File: config.mk
export PLATFORM = ihp-sg13g2
export DESIGN_NAME = ex_muldiv
export DESIGN_NICKNAME = d
export VERILOG_FILES = /design/src/rtl/ex_muldiv_pkg.sv /design/src/rtl/ex_muldiv_abs_neg32.sv /design/src/rtl/ex_muldiv.sv
export SDC_FILE = /design/constraint.sdc
export NUM_CORES = 1
export LEC_CHECK = 0
export CORE_MARGIN = 25
export CORE_UTILIZATION = 52
export DETAILED_ROUTE_END_ITERATION = 7
export DONT_BUFFER_PORTS = 1
export PLACE_DENSITY_LB_ADDON = 0.1
export SETUP_SLACK_MARGIN = 0.3
export SYNTH_ARGS = -nofsm -noshare
export SYNTH_HDL_FRONTEND = slang
export SYNTH_HIERARCHICAL = 1
export SYNTH_SLANG_ARGS = --single-unit
File: constraint.sdc
create_clock -name clk_i -period 2.85 [get_ports clk_i]
set_input_delay 0.855 -clock clk_i [delete_from_list [all_inputs] [get_ports clk_i]]
set_output_delay 0.855 -clock clk_i [all_outputs]
set_load 0.02 [all_outputs]
File: src/rtl/ex_muldiv_pkg.sv
// ----------------------------------------------------------------------------
// ex_muldiv_pkg
// Shared definitions for the EX-stage multiply/divide unit: operation
// encodings, the sequencer state enum and the iteration count.
// ----------------------------------------------------------------------------
package ex_muldiv_pkg;

    // One result bit is produced per CALC cycle, so a full 32-bit operand
    // needs this many iterations.
    localparam int ITER = 32;

    // Counter value seen during the final CALC iteration.
    localparam logic [4:0] LAST_ITER = 5'(ITER - 1);

    typedef enum logic [1:0] {
        OP_MULT  = 2'b00,
        OP_MULTU = 2'b01,
        OP_DIV   = 2'b10,
        OP_DIVU  = 2'b11
    } op_e;

    typedef enum logic [1:0] {
        ST_IDLE = 2'b00,
        ST_CALC = 2'b01,
        ST_FIX  = 2'b10,
        ST_DONE = 2'b11
    } state_e;

    function automatic logic op_is_div(input op_e op);
        return (op == OP_DIV) || (op == OP_DIVU);
    endfunction

    function automatic logic op_is_signed(input op_e op);
        return (op == OP_MULT) || (op == OP_DIV);
    endfunction

endpackage

File: src/rtl/ex_muldiv_abs_neg32.sv
// ----------------------------------------------------------------------------
// abs_neg32
// Combinational conditional two's complement. Used both to take magnitudes
// of signed operands and to restore result signs after the unsigned core.
//   a_i   : 32-bit value
//   neg_i : 1 = output -a_i, 0 = pass a_i through
//   y_o   : result
// ----------------------------------------------------------------------------
module abs_neg32 (
    input  logic [31:0] a_i,
    input  logic        neg_i,
    output logic [31:0] y_o
);

    assign y_o = neg_i ? (~a_i + 32'd1) : a_i;

endmodule

File: src/rtl/ex_muldiv.sv
// ----------------------------------------------------------------------------
// ex_muldiv
// Iterative multiply/divide unit for the EX stage. Signed operations are
// reduced to unsigned magnitudes on start, iterated one bit per cycle
// (shift-add multiply, restoring divide) and sign-corrected in FIX.
//   clk_i, rst_i (async, active-low)
//   start_i, op_i, src1_i, src2_i : request and operands from ID/EX
//   flush_i      : synchronous abort
//   busy_o       : high while not IDLE (pipeline stall)
//   done_o       : one-cycle completion pulse, hi_o/lo_o valid
//   hi_o, lo_o   : HI/LO registers
//   div_zero_o   : qualifies done_o, divide by zero occurred
// ----------------------------------------------------------------------------
module ex_muldiv
    import ex_muldiv_pkg::*;
(
    input  logic        clk_i,
    input  logic        rst_i,
    input  logic        start_i,
    input  logic [1:0]  op_i,
    input  logic [31:0] src1_i,
    input  logic [31:0] src2_i,
    input  logic        flush_i,
    output logic        busy_o,
    output logic        done_o,
    output logic [31:0] hi_o,
    output logic [31:0] lo_o,
    output logic        div_zero_o
);

    state_e      state_q, state_d;
    op_e         op_q, op_d;
    logic [4:0]  cnt_q, cnt_d;
    logic        sign1_q, sign1_d;
    logic        sign2_q, sign2_d;
    // acc: product high word / partial remainder
    // quo: multiplier shifting out, product low word / dividend -> quotient
    // opb: multiplicand / divisor magnitude
    logic [31:0] acc_q, acc_d;
    logic [31:0] quo_q, quo_d;
    logic [31:0] opb_q, opb_d;
    logic [31:0] hi_q, hi_d;
    logic [31:0] lo_q, lo_d;
    logic        busy_q, busy_d;
    logic        done_q, done_d;
    logic        div_zero_q, div_zero_d;

    op_e         op_in;
    logic        in_signed;
    logic [31:0] abs1, abs2;

    assign op_in     = op_e'(op_i);
    assign in_signed = op_is_signed(op_in);

    abs_neg32 u_abs_src1 (
        .a_i   (src1_i),
        .neg_i (in_signed & src1_i[31]),
        .y_o   (abs1)
    );

    abs_neg32 u_abs_src2 (
        .a_i   (src2_i),
        .neg_i (in_signed & src2_i[31]),
        .y_o   (abs2)
    );

    // One iteration of each algorithm. The multiply sum keeps its carry so
    // the shifted product stays exact; the divide difference carries an
    // extra bit whose sign says whether the trial subtraction succeeded.
    logic [32:0] mul_sum;
    logic [32:0] div_shift;
    logic [33:0] div_diff;

    assign mul_sum   = {1'b0, acc_q} + (quo_q[0] ? {1'b0, opb_q} : 33'd0);
    assign div_shift = {acc_q, quo_q[31]};
    assign div_diff  = {1'b0, div_shift} - {2'b00, opb_q};

    // Sign correction. Signs were captured already masked by signedness,
    // so unsigned operations never negate.
    logic        is_div;
    logic        prod_neg, quo_neg, rem_neg;
    logic        lo_zero;
    logic [31:0] fix_lo, fix_hi_raw, fix_hi;

    assign is_div   = op_is_div(op_q);
    assign prod_neg = ~is_div & (sign1_q ^ sign2_q);
    assign quo_neg  = is_div & (sign1_q ^ sign2_q);
    assign rem_neg  = is_div & sign1_q;
    assign lo_zero  = (quo_q == 32'd0);

    abs_neg32 u_fix_lo (
        .a_i   (quo_q),
        .neg_i (prod_neg | quo_neg),
        .y_o   (fix_lo)
    );

    // A 64-bit negate only carries into the high word when the low word is
    // zero; otherwise the high word is just inverted.
    abs_neg32 u_fix_hi (
        .a_i   (acc_q),
        .neg_i (rem_neg | (prod_neg & lo_zero)),
        .y_o   (fix_hi_raw)
    );

    assign fix_hi = (prod_neg & ~lo_zero) ? ~acc_q : fix_hi_raw;

    // Next-state and datapath logic for the sequencer.
    always_comb begin
        state_d    = state_q;
        op_d       = op_q;
        cnt_d      = cnt_q;
        sign1_d    = sign1_q;
        sign2_d    = sign2_q;
        acc_d      = acc_q;
        quo_d      = quo_q;
        opb_d      = opb_q;
        hi_d       = hi_q;
        lo_d       = lo_q;
        div_zero_d = 1'b0;

        case (state_q)
            ST_IDLE: begin
                // flush wins over a simultaneous start
                if (start_i && !flush_i) begin
                    op_d    = op_in;
                    sign1_d = in_signed & src1_i[31];
                    sign2_d = in_signed & src2_i[31];
                    cnt_d   = 5'd0;
                    acc_d   = 32'd0;
                    if (op_is_div(op_in)) begin
                        quo_d = abs1;
                        opb_d = abs2;
                    end else begin
                        quo_d = abs2;
                        opb_d = abs1;
                    end
                    if (op_is_div(op_in) && (src2_i == 32'd0)) begin
                        state_d    = ST_DONE;
                        hi_d       = src1_i;
                        lo_d       = 32'hFFFF_FFFF;
                        div_zero_d = 1'b1;
                    end else begin
                        state_d = ST_CALC;
                    end
                end
            end
            ST_CALC: begin
                if (flush_i) begin
                    state_d = ST_IDLE;
                end else begin
                    if (is_div) begin
                        if (!div_diff[33]) begin
                            acc_d = div_diff[31:0];
                            quo_d = {quo_q[30:0], 1'b1};
                        end else begin
                            acc_d = div_shift[31:0];
                            quo_d = {quo_q[30:0], 1'b0};
                        end
                    end else begin
                        acc_d = mul_sum[32:1];
                        quo_d = {mul_sum[0], quo_q[31:1]};
                    end
                    cnt_d = cnt_q + 5'd1;
                    if (cnt_q == LAST_ITER) begin
                        state_d = ST_FIX;
                    end
                end
            end
            ST_FIX: begin
                if (flush_i) begin
                    state_d = ST_IDLE;
                end else begin
                    state_d = ST_DONE;
                    hi_d    = fix_hi;
                    lo_d    = fix_lo;
                end
            end
            ST_DONE: begin
                state_d = ST_IDLE;
            end
            default: begin
                state_d = ST_IDLE;
            end
        endcase

        busy_d = (state_d != ST_IDLE);
        done_d = (state_d == ST_DONE);
    end

    // All state, including the registered status outputs, lives here.
    always_ff @(posedge clk_i or negedge rst_i) begin
        if (!rst_i) begin
            state_q    <= ST_IDLE;
            op_q       <= OP_MULT;
            cnt_q      <= 5'd0;
            sign1_q    <= 1'b0;
            sign2_q    <= 1'b0;
            acc_q      <= 32'd0;
            quo_q      <= 32'd0;
            opb_q      <= 32'd0;
            hi_q       <= 32'd0;
            lo_q       <= 32'd0;
            busy_q     <= 1'b0;
            done_q     <= 1'b0;
            div_zero_q <= 1'b0;
        end else begin
            state_q    <= state_d;
            op_q       <= op_d;
            cnt_q      <= cnt_d;
            sign1_q    <= sign1_d;
            sign2_q    <= sign2_d;
            acc_q      <= acc_d;
            quo_q      <= quo_d;
            opb_q      <= opb_d;
            hi_q       <= hi_d;
            lo_q       <= lo_d;
            busy_q     <= busy_d;
            done_q     <= done_d;
            div_zero_q <= div_zero_d;
        end
    end

    assign busy_o     = busy_q;
    assign done_o     = done_q;
    assign hi_o       = hi_q;
    assign lo_o       = lo_q;
    assign div_zero_o = div_zero_q;

endmodule
==> qor.txt, run 1 <==
YOSYS
---------------------------------------------------------------------------------------
Most used standard cell by instance count after synthesis ................ sg13g2_o21ai_1
Leading post-synthesis cells by instance count ........................... sg13g2_o21ai_1 (298), sg13g2_nand2_1 (288), sg13g2_a21oi_1 (264)
Number of distinct library cells after synthesis .........................           42
Register bit count reported by yosys .....................................          173
Yosys top cell by area ................................................... sg13g2_dfrbpq_1
Summed instance area of the synthesized netlist ..........................   29700 um^2
Synth Area per Inst ......................................................    12.7 um^2
Main flop type after synthesis ........................................... sg13g2_dfrbpq_1
Area share of the largest cell type after synthesis ......................        28.6%
Syn Nets .................................................................         2410
Synth Instances ..........................................................         2340
Synth top area cells ..................................................... sg13g2_dfrbpq_1 (29%), sg13g2_xnor2_1 (10%), sg13g2_o21ai_1 (9.1%)
Warning count from the yosys run .........................................            7
Sequential element share of the synthesized area .........................        28.6%

SETUP PATH
---------------------------------------------------------------------------------------
CP Max Fanout ............................................................            7
Critical Path End Type ...................................................     register
Data arrival at the endpoint of the critical path ........................      2.69 ns
Worst setup path class ................................................... register to register
Sort of element at the start of the critical path ........................     register
Required time of the critical path .......................................      3.11 ns
Minimum setup slack among reg-to-reg paths ...............................      0.41 ns

CLOCK TREE
---------------------------------------------------------------------------------------
Clock slew at the register clock pins of the worst setup and hold paths ..      0.03 ns
Number of buffers added by the clock tree synthesis step .................           49
Max clock buf depth ......................................................            3
Clk Latency, worst-skew pair .............................................      0.38 ns
Level count of the clock H-tree ..........................................            5
Clock Root Buffer ........................................................ sg13g2_buf_8
# hold bufs at CTS .......................................................            0
CTS Sinks ................................................................          173
Clock tree from TritonCTS ................................................        built

GLOBAL ROUTING
---------------------------------------------------------------------------------------
Antenna violations before repair .........................................            0
Global-route wire length before repair ...................................       113 mm
Number of global-route vias before repair ................................        16100
Largest net degree at the start of global routing ........................          174
Remaining global-route overflow ..........................................            0
All-layer global routing usage ...........................................        11.3%

FINAL LAYOUT
---------------------------------------------------------------------------------------
Area delta synth->final ..................................................        6.25%
Sequential cell area .....................................................    8500 um^2
Number of fill cells .....................................................         3251
Number of inserted diodes ................................................            0
Share of cells above drive strength 1 ....................................        6.68%
NumNets Final ............................................................         2515
Area used by multi-input combinational logic .............................   18700 um^2
Final core utilization ...................................................        56.5%

FLOW RUN
---------------------------------------------------------------------------------------
Number of max-capacitance violations reported ............................            0

PWR
---------------------------------------------------------------------------------------
Leakage power figure .....................................................      1.65 uW
Worst vdd rail ir drop ...................................................     0.0108 V
Areal power density over the cells .......................................  352 nW/um^2

PLACED DESIGN
---------------------------------------------------------------------------------------
Weighted congestion at the end of routability-driven global placement ....        0.522
Port Buf Inserts .........................................................            0
Minimum setup slack after placement ......................................    0.0741 ns
Post-DP HPWL .............................................................      59.1 mm

TIMING
---------------------------------------------------------------------------------------
Achievable clock frequency ...............................................      410 MHz
Setup violators final ....................................................            0
Final hold viol count ....................................................            0
Setup repair after global routing missed its margin ......................           no
Worst max-slew margin expressed relative to the limit ....................        80.0%
Share of the clock period used by the worst path after layout ............        85.5%
Number of max-slew violations in the final report ........................            0
Final total negative setup slack .........................................         0 ns
Final setup margin .......................................................     0.413 ns
Pins over their fanout limit .............................................            1
Slew of the pin with the lowest slew margin ..............................     0.502 ns
Fin Clk Skew .............................................................    0.0120 ns
Time the final worst path needs with I/O delays and setup ................      2.44 ns

ROUTE
---------------------------------------------------------------------------------------
Remaining number of nets flagged by the antenna check after routing ......            0
DRC ......................................................................            0
Detail-routed via count per cell .........................................         6.86
Total number of vias .....................................................        16900
Routed wire length .......................................................      74.7 mm
WL per Instance ..........................................................      30.4 um
Detailed-router iteration count before antenna repair ....................            5
Number of violations reported at the end of detailed-routing iteration 0 .         1387

HOLD PATH
---------------------------------------------------------------------------------------
Class of the tightest hold or removal check .............................. register to register

FLOORPLANNING
---------------------------------------------------------------------------------------
Y dimension of the die ...................................................       289 um
Die footprint ............................................................   83400 um^2
Number of tap instances ..................................................            0
IO Count .................................................................          137
Initial core utilization .................................................        53.2%
Core box area ............................................................   55800 um^2
Std cell rows ............................................................           62
Overall die width ........................................................       289 um

RUN STATUS
---------------------------------------------------------------------------------------
Status ................................................................... finished with violations
Violated checks .......................................................... max-fanout violations

## kinds of logic after synthesis
group	count (synthesis)	share of synthesized area, %
AOI/OAI and AO/OA	661	21.3
xor gates and xnor gates	238	11.6
buffers and inverters	310	8.70
DFF	173	28.6
muxes	47	2.87
and+or+nand+nor	911	26.9
## worst max-delay path, cell delays in order (launching register included)
cell	delay, ns
sg13g2_dfrbpq_1	0.18
sg13g2_buf_1	0.14
sg13g2_nor3_1	0.22
sg13g2_nor4_2	0.11
sg13g2_or4_1	0.25
sg13g2_buf_1	0.09
sg13g2_a21o_1	0.14
sg13g2_a221oi_1	0.18
sg13g2_or3_1	0.19
sg13g2_and2_1	0.11
sg13g2_a221oi_1	0.06
sg13g2_buf_2	0.14
sg13g2_o21ai_1	0.13
sg13g2_xnor2_1	0.17
sg13g2_a21o_1	0.15
sg13g2_nand3_1	0.05
## state kept, by name, indices dropped and copies added (netlist names)
name / flops
done_o: 1
sign2_q: 1
opb_q: 32
cnt_q: 5
sign1_q: 1
op_q: 1
hi_o: 32
quo_q: 32
acc_q: 32
lo_o: 32
div_zero_o: 1
state_q: 2
busy_o: 1
## what timing repair did
action / in CTS / in global routing
gates cloned: 0 / 0
pin swaps: 2 / 23
setup buffers: 5 / 16
setup endpoints to repair: 33 / 45
hold endpoints to repair: 0 / 0
resized for setup: 0 / 47
## layout make-up
| cell class | instances | share of cell area [%] |
|---|---|---|
| clock inverter | 13 | 0.225 |
| multi-input combinational | 1857 | 59.4 |
| inverter | 78 | 1.38 |
| timing repair buffer | 286 | 7.27 |
| sequential | 173 | 27.0 |
| clock buffer | 49 | 4.77 |
## metrics by stage
stage | power, uW | instance area, um^2 | hold WS, ns | cells
after floorplan | 7500 | 29700 | 0.270 | 2340
after global placement | 8330 | 29600 | 0.282 | 2373
after detailed placement | 8390 | 29600 | 0.297 | 2373
after CTS | 11000 | 31200 | 0.302 | 2440
after global routing | 11700 | 31500 | 0.325 | 2456
final | 11100 | 31500 | 0.294 | 2456
## placed cells by master, fill, tap and decap left out, types with 48 or more instances in the layout
| cell type | synthesis | routed |
|---|---|---|
| sg13g2_inv_1 | 75 | 86 |
| sg13g2_a22oi_1 | 53 | 53 |
| sg13g2_nor3_1 | 52 | 50 |
| sg13g2_buf_1 | 161 | 248 |
| sg13g2_nor2_1 | 185 | 185 |
| sg13g2_nand2_1 | 288 | 288 |
| sg13g2_a21oi_1 | 264 | 261 |
| sg13g2_dfrbpq_1 | 173 | 157 |
| sg13g2_and2_1 | 52 | 51 |
| sg13g2_xnor2_1 | 209 | 209 |
| sg13g2_nand2b_1 | 51 | 51 |
| sg13g2_nand3_1 | 48 | 48 |
| sg13g2_or2_1 | 59 | 59 |
| sg13g2_o21ai_1 | 298 | 298 |
## where the power goes
part	total [uW]	switching, uW	internal, uW
sequential	4300	470	3830
combinational	4250	2500	1760
clock	2550	868	1680
## final timing paths
path | from | end | cells after the start
setup / recovery | opb_q[1] | acc_q[25] | 15
hold reg to reg | cnt_q[2] | cnt_q[2] | 1
min in group asynchronous | rst_i | acc_q[12] | 0
max in group asynchronous | rst_i | hi_o[5] | 0
hold / removal | cnt_q[2] | cnt_q[2] | 1
setup reg to reg | opb_q[1] | acc_q[25] | 15
## routing by layer
| layer | routed length (um) | share of wire (%) | global-route usage, % | vias up |
|---|---|---|---|---|
| Metal5 | 100 | 0.13 | 0 | - |
| Metal4 | 4380 | 5.9 | 0.242 | 23 |
| Metal3 | 33300 | 45 | 18.4 | 674 |
| Metal2 | 36900 | 49 | 27.4 | 7839 |
| Metal1 | - | - | - | 8322 |
(Power assumes the default switching activity.)
==> run 2: changes to the inputs <==
==> constraint.sdc (replaced) <==
create_clock -name clk_i -period 2.8 [get_ports clk_i]
set_input_delay 0.84 -clock clk_i [delete_from_list [all_inputs] [get_ports clk_i]]
set_output_delay 0.84 -clock clk_i [all_outputs]
set_load 0.02 [all_outputs]
==> qor.txt, run 2 (same netlist as run 1, synthesis figures left out) <==
SETUP PATH
---------------------------------------------------------------------------------------
Worst setup path class ................................................... register to register
Critical Path Start ......................................................     opb_q[9]
Minimum setup slack among reg-to-reg paths ...............................      0.28 ns
Required time of the critical path .......................................      3.04 ns
Launch instance of the worst register-to-register path ...................     opb_q[9]
Crit path buf inv count ..................................................            3
Kind of cell adding the most delay to the critical path .................. compound AO/OA/AOI/OAI gates
Critical path, cell by cell .............................................. buf_1 > nor4_2 > a22oi_1 > a221oi_1 > nand3_1 > o21ai_1 > buf_8 > a221oi_1 > a221oi_1 > buf_2 > o21ai_1 > o21ai_1 > a221oi_1 > nand2b_1 > o21ai_1
Sort of element at the start of the critical path ........................     register
Critical path's slowest cell ............................................. sg13g2_a221oi_1
CP Max Fanout ............................................................            7
Critical Path End Type ...................................................     register
Stage delay of the slowest cell on the critical path .....................      0.24 ns
Data arrival at the endpoint of the critical path ........................      2.77 ns

FINAL LAYOUT
---------------------------------------------------------------------------------------
Final core utilization ...................................................        57.5%
NumNets Final ............................................................         2552
Sequential cell area .....................................................    8500 um^2
Area used by multi-input combinational logic .............................   18800 um^2
Commonest non-fill, non-tap cells in the layout .......................... sg13g2_o21ai_1 (298), sg13g2_nand2_1 (286), sg13g2_buf_1 (270), sg13g2_a21oi_1 (260), sg13g2_xnor2_1 (209)
Number of fill cells .....................................................         3220
Share of cells above drive strength 1 ....................................        7.46%
Number of inserted diodes ................................................            0
Most common cell after layout, fill and taps aside ....................... sg13g2_o21ai_1
Area delta synth->final ..................................................        8.14%

GLOBAL ROUTING
---------------------------------------------------------------------------------------
Antenna violations before repair .........................................            0
Remaining global-route overflow ..........................................            0
Global-route wire length before repair ...................................       113 mm
All-layer global routing usage ...........................................        11.3%
Largest net degree at the start of global routing ........................          174
Number of global-route vias before repair ................................        16300

TIMING
---------------------------------------------------------------------------------------
Achievable clock frequency ...............................................      396 MHz
Slew of the pin with the lowest slew margin ..............................     0.652 ns
Number of max-slew violations in the final report ........................            0
Time the final worst path needs with I/O delays and setup ................      2.52 ns
Setup repair after global routing missed its margin ......................          yes
Setup violators final ....................................................            0
Final total negative setup slack .........................................         0 ns
Final hold viol count ....................................................            0
Fin Clk Skew .............................................................    0.0319 ns
Worst max-slew margin expressed relative to the limit ....................        74.0%
Worst slack on hold paths ................................................     0.293 ns
Pins over their fanout limit .............................................            1
Share of the clock period used by the worst path after layout ............        90.1%

CLOCK TREE
---------------------------------------------------------------------------------------
Clk Latency, worst-skew pair .............................................      0.40 ns
Max clock buf depth ......................................................            3
Clock Root Buffer ........................................................ sg13g2_buf_8
Clock tree from TritonCTS ................................................        built
Clock slew at the register clock pins of the worst setup and hold paths ..      0.04 ns
Number of buffers added by the clock tree synthesis step .................           49
CTS Sinks ................................................................          173
Level count of the clock H-tree ..........................................            5

FLOORPLANNING
---------------------------------------------------------------------------------------
Die footprint ............................................................   83400 um^2
Std cell rows ............................................................           62
Y dimension of the die ...................................................       289 um
Number of tap instances ..................................................            0
Overall die width ........................................................       289 um
Core box area ............................................................   55800 um^2
IO Count .................................................................          137
Initial core utilization .................................................        53.2%

ROUTE
---------------------------------------------------------------------------------------
Detail-routed via count per cell .........................................         6.86
Routed length on Metal4 ..................................................      4.47 mm
Number of violations reported at the end of detailed-routing iteration 0 .         1184
Detailed-router iteration count before antenna repair ....................            5
WL per Instance ..........................................................      30.2 um
Total number of vias .....................................................        17100
DRC ......................................................................            0
Wire length the detailed router placed on Metal2 .........................      36.7 mm
Amount of wire on Metal3 after detailed routing ..........................      34.1 mm
Routed wire length .......................................................      75.4 mm
Remaining number of nets flagged by the antenna check after routing ......            0

PLACED DESIGN
---------------------------------------------------------------------------------------
Post-DP HPWL .............................................................      59.1 mm
Port Buf Inserts .........................................................            0
Weighted congestion at the end of routability-driven global placement ....        0.513

HOLD PATH
---------------------------------------------------------------------------------------
Worst min-delay path startpoint ..........................................     cnt_q[2]
Class of the tightest hold or removal check .............................. register to register

RUN STATUS
---------------------------------------------------------------------------------------
Status ................................................................... finished with violations
Violated checks .......................................................... max-fanout violations

PWR
---------------------------------------------------------------------------------------
Leakage power figure .....................................................      1.63 uW
Worst vdd rail ir drop ...................................................    0.00924 V
Areal power density over the cells .......................................  360 nW/um^2

FLOW RUN
---------------------------------------------------------------------------------------
Number of max-capacitance violations reported ............................            0

-- run 2: changes by cell type in the layout (fill, tap and decap cells not counted), moves of 4 or more --
cell	before	now
sg13g2_nor2_2	2	8
sg13g2_buf_8	42	47
sg13g2_buf_16	16	20
sg13g2_buf_1	248	270
sg13g2_nor2_1	185	179
sg13g2_buf_2	26	34
-- run 2: what timing repair did --
item                       in CTS  in global routing
setup endpoints to repair      23                 33
hold buffers                    0                  0
pin swaps                       9                 53
gates resized for setup        12                 75
setup buffers                   6                 36
-- run 2: layout make-up --
type / instances / area share (%)
inverters: 78 / 1.35
flip-flops and latches: 173 / 26.5
clock inverters: 13 / 0.221
repair buffers: 323 / 8.71
clock buffers: 49 / 4.69
multi-input cells: 1857 / 58.5
-- run 2: power breakdown --
part           switching, uW  internal, uW
clock network            897          1710
logic                   2590          1960
registers                485          3890
total                   3980          7560
-- run 2: stage by stage --
stage | instance area, um^2 | cells | power, uW | worst slack (ns)
after floorplan | 29700 | 2340 | 7630 | 0.506
after global placement | 29700 | 2389 | 8450 | 0.216
after detailed placement | 29700 | 2389 | 8510 | 0.174
after CTS | 31400 | 2457 | 11200 | 0.292
after global routing | 32100 | 2493 | 12200 | 0.0864
final | 32100 | 2493 | 11500 | 0.277
-- run 2: layer usage --
layer / share of wire [%] / track usage, % / up-vias
Metal4: 5.9 / 0.187 / 10
Metal5: 0.094 / 0 / -
Metal2: 49 / 27.4 / 8036
Metal1: - / - / 8397
Metal3: 45 / 18.7 / 670
-- run 2: final timing paths --
path / to / cells after the start
max: acc_q[31] / 15
max in group asynchronous: opb_q[24] / 0
min reg2reg: cnt_q[2] / 1
min in group asynchronous: opb_q[13] / 0
min: cnt_q[2] / 1
max reg2reg: acc_q[31] / 15
==> run 3: changes to the inputs <==
==> constraint.sdc (replaced) <==
create_clock -name clk_i -period 3.15 [get_ports clk_i]
set_input_delay 0.945 -clock clk_i [delete_from_list [all_inputs] [get_ports clk_i]]
set_output_delay 0.945 -clock clk_i [all_outputs]
set_load 0.02 [all_outputs]
==> qor.txt, run 3 (same netlist as run 1, synthesis figures left out) <==
RUN STATUS
---------------------------------------------------------------------------------------
Status ................................................................... finished with violations
Violated checks .......................................................... max-fanout violations

FLOORPLANNING
---------------------------------------------------------------------------------------
Overall die width ........................................................       289 um
Die footprint ............................................................   83400 um^2
Number of tap instances ..................................................            0
Y dimension of the die ...................................................       289 um
Initial core utilization .................................................        53.2%
Core box area ............................................................   55800 um^2
IO Count .................................................................          137
Std cell rows ............................................................           62

ROUTE
---------------------------------------------------------------------------------------
DRC ......................................................................            0
Routed length on Metal4 ..................................................      3.39 mm
Wire length the detailed router placed on Metal2 .........................      37.0 mm
Top layer reached by signal wires ........................................       Metal4
Detail-routed via count per cell .........................................         6.87
Routed wire length .......................................................      72.6 mm
Detailed-router iteration count before antenna repair ....................            5
Total number of vias .....................................................        16500
Number of violations reported at the end of detailed-routing iteration 0 .         1208
WL per Instance ..........................................................      30.2 um
Amount of wire on Metal3 after detailed routing ..........................      32.2 mm
Remaining number of nets flagged by the antenna check after routing ......            0

CLOCK TREE
---------------------------------------------------------------------------------------
Max clock buf depth ......................................................            3
Clock Root Buffer ........................................................ sg13g2_buf_8
Level count of the clock H-tree ..........................................            5
CTS Sinks ................................................................          173
Clock slew at the register clock pins of the worst setup and hold paths ..      0.03 ns
Number of buffers added by the clock tree synthesis step .................           49
Clk Latency, worst-skew pair .............................................      0.38 ns
Clock tree from TritonCTS ................................................        built

PLACED DESIGN
---------------------------------------------------------------------------------------
Post-DP HPWL .............................................................      58.1 mm
Weighted congestion at the end of routability-driven global placement ....        0.522
Port Buf Inserts .........................................................            0
Cell area reported after detailed placement ..............................   29300 um^2

FINAL LAYOUT
---------------------------------------------------------------------------------------
Number of fill cells .....................................................         3295
Area delta synth->final ..................................................        4.31%
Number of inserted diodes ................................................            0
Most common cell after layout, fill and taps aside ....................... sg13g2_o21ai_1
Share of cells above drive strength 1 ....................................        4.73%
Sequential cell area .....................................................    8480 um^2
Area used by multi-input combinational logic .............................   18600 um^2
Commonest non-fill, non-tap cells in the layout .......................... sg13g2_o21ai_1 (298), sg13g2_nand2_1 (288), sg13g2_a21oi_1 (264), sg13g2_buf_1 (219), sg13g2_xnor2_1 (209)
Final std cell area, no fill .............................................   30900 um^2
NumNets Final ............................................................         2467

PWR
---------------------------------------------------------------------------------------
Areal power density over the cells .......................................  320 nW/um^2
Power spent charging and discharging nets ................................      3420 uW
Part of the total power dissipated in sequential elements ................        39.2%
Logic gate share of total power ..........................................        37.5%
Switching portion of total power .........................................        34.5%
Worst vdd rail ir drop ...................................................    0.00771 V
Pint .....................................................................      6480 uW
Leakage power figure .....................................................      1.68 uW
Fraction of power consumed by the clock network ..........................        23.3%

GLOBAL ROUTING
---------------------------------------------------------------------------------------
All-layer global routing usage ...........................................        11.0%
Remaining global-route overflow ..........................................            0
Global-route wire length before repair ...................................       110 mm
Number of global-route vias before repair ................................        15900
Antenna violations before repair .........................................            0
Largest net degree at the start of global routing ........................          174

SETUP PATH
---------------------------------------------------------------------------------------
Sort of element at the start of the critical path ........................     register
R2r endpoint .............................................................    acc_q[31]
Worst setup path class ................................................... register to register
Required time of the critical path .......................................      3.40 ns
End point of the critical path ...........................................    acc_q[31]
Critical Path End Type ...................................................     register
Minimum setup slack among reg-to-reg paths ...............................      0.44 ns
CP Max Fanout ............................................................            8
Worst-case reg-to-reg path depth .........................................           17
Launch instance of the worst register-to-register path ...................     quo_q[0]
Data arrival at the endpoint of the critical path ........................      2.96 ns
Critical Path Start ......................................................     quo_q[0]

TIMING
---------------------------------------------------------------------------------------
Share of the clock period used by the worst path after layout ............        86.2%
Achievable clock frequency ...............................................      368 MHz
Final total negative setup slack .........................................         0 ns
Number of max-slew violations in the final report ........................            0
Final hold viol count ....................................................            0
Setup repair after global routing missed its margin ......................          yes
Fin Clk Skew .............................................................   0.00944 ns
Pins over their fanout limit .............................................            1
Slew of the pin with the lowest slew margin ..............................     0.700 ns
Time the final worst path needs with I/O delays and setup ................      2.71 ns
Worst slack on hold paths ................................................     0.293 ns
Worst max-slew margin expressed relative to the limit ....................        72.1%
Setup violators final ....................................................            0

FLOW RUN
---------------------------------------------------------------------------------------
Number of max-capacitance violations reported ............................            0

HOLD PATH
---------------------------------------------------------------------------------------
Class of the tightest hold or removal check .............................. register to register

[run 3: cell types whose count changed in the layout (fill, tap and decap cells not counted), sizes merged]
cell  previous run  this run
buf            372       287
[run 3: layout make-up]
cell class	count	area share, %
Clock inverter	13	0.229
Timing Repair Buffer	238	5.93
Multi-Input combinational cell	1857	60.2
Inverter	78	1.39
Clock buffer	49	4.86
Sequential cell	173	27.4
[run 3: how the worst min path moves through the flow]
stage | slack, ns | startpoint | to | cells past startpoint
4_1_cts | 0.30 | opb_q[5] | opb_q[5] | 2
2_1_floorplan | 0.27 | cnt_q[2] | cnt_q[2] | 1
3_5_place_dp | 0.29 | opb_q[5] | opb_q[5] | 2
6_report | 0.29 | opb_q[5] | opb_q[5] | 2
5_1_grt | 0.31 | opb_q[5] | opb_q[5] | 2
3_3_place_gp | 0.27 | opb_q[5] | opb_q[5] | 2
[run 3: timing repair]
| action | in CTS | in global routing |
|---|---|---|
| setup buffers | 1 | 4 |
| hold buffers | 0 | 0 |
| gates resized for setup | 0 | 3 |
| pin swaps | 1 | 4 |
| endpoints found under the setup margin | 21 | 33 |
[run 3: power groups by stage]
stage          combinational (uW)  clock (uW)  sequential, uW
2_1_floorplan                3090           0            3690
3_3_place_gp                 3560           0            3900
3_5_place_dp                 3610           0            3900
4_1_cts                      3630        2320            3880
5_1_grt                      4080        2410            3940
6_report                     3710        2300            3880
[run 3: critical path, stage by stage, from the launching register on]
cell	delay, ns
sg13g2_dfrbpq_1	0.29
sg13g2_buf_1	0.13
sg13g2_buf_1	0.17
sg13g2_buf_2	0.17
sg13g2_nand2_1	0.09
sg13g2_xor2_1	0.13
sg13g2_or2_1	0.13
sg13g2_o21ai_1	0.19
sg13g2_nand2_1	0.09
sg13g2_nor3_1	0.16
sg13g2_a221oi_1	0.12
sg13g2_a221oi_1	0.19
sg13g2_buf_2	0.15
sg13g2_o21ai_1	0.07
sg13g2_o21ai_1	0.17
sg13g2_a221oi_1	0.12
sg13g2_nand2b_1	0.11
sg13g2_o21ai_1	0.10
[run 3: through the flow]
stage / instances / utilization, % / total power [uW] / setup slack, ns
2_1_floorplan: 2340 / - / 6780 / 0.856
3_3_place_gp: 2341 / 52.5 / 7460 / 0.360
3_5_place_dp: 2341 / 52.5 / 7510 / 0.233
4_1_cts: 2404 / 55.3 / 9830 / 0.310
5_1_grt: 2408 / 55.5 / 10400 / 0.281
6_report: 2408 / 55.5 / 9900 / 0.435
[run 3: per-layer routing]
metal | up-vias | GRT usage, %
Metal1 | 8219 | -
Metal5 | - | 0
Metal2 | 7823 | 26.9
Metal4 | 0 | 0.328
Metal3 | 490 | 17.8
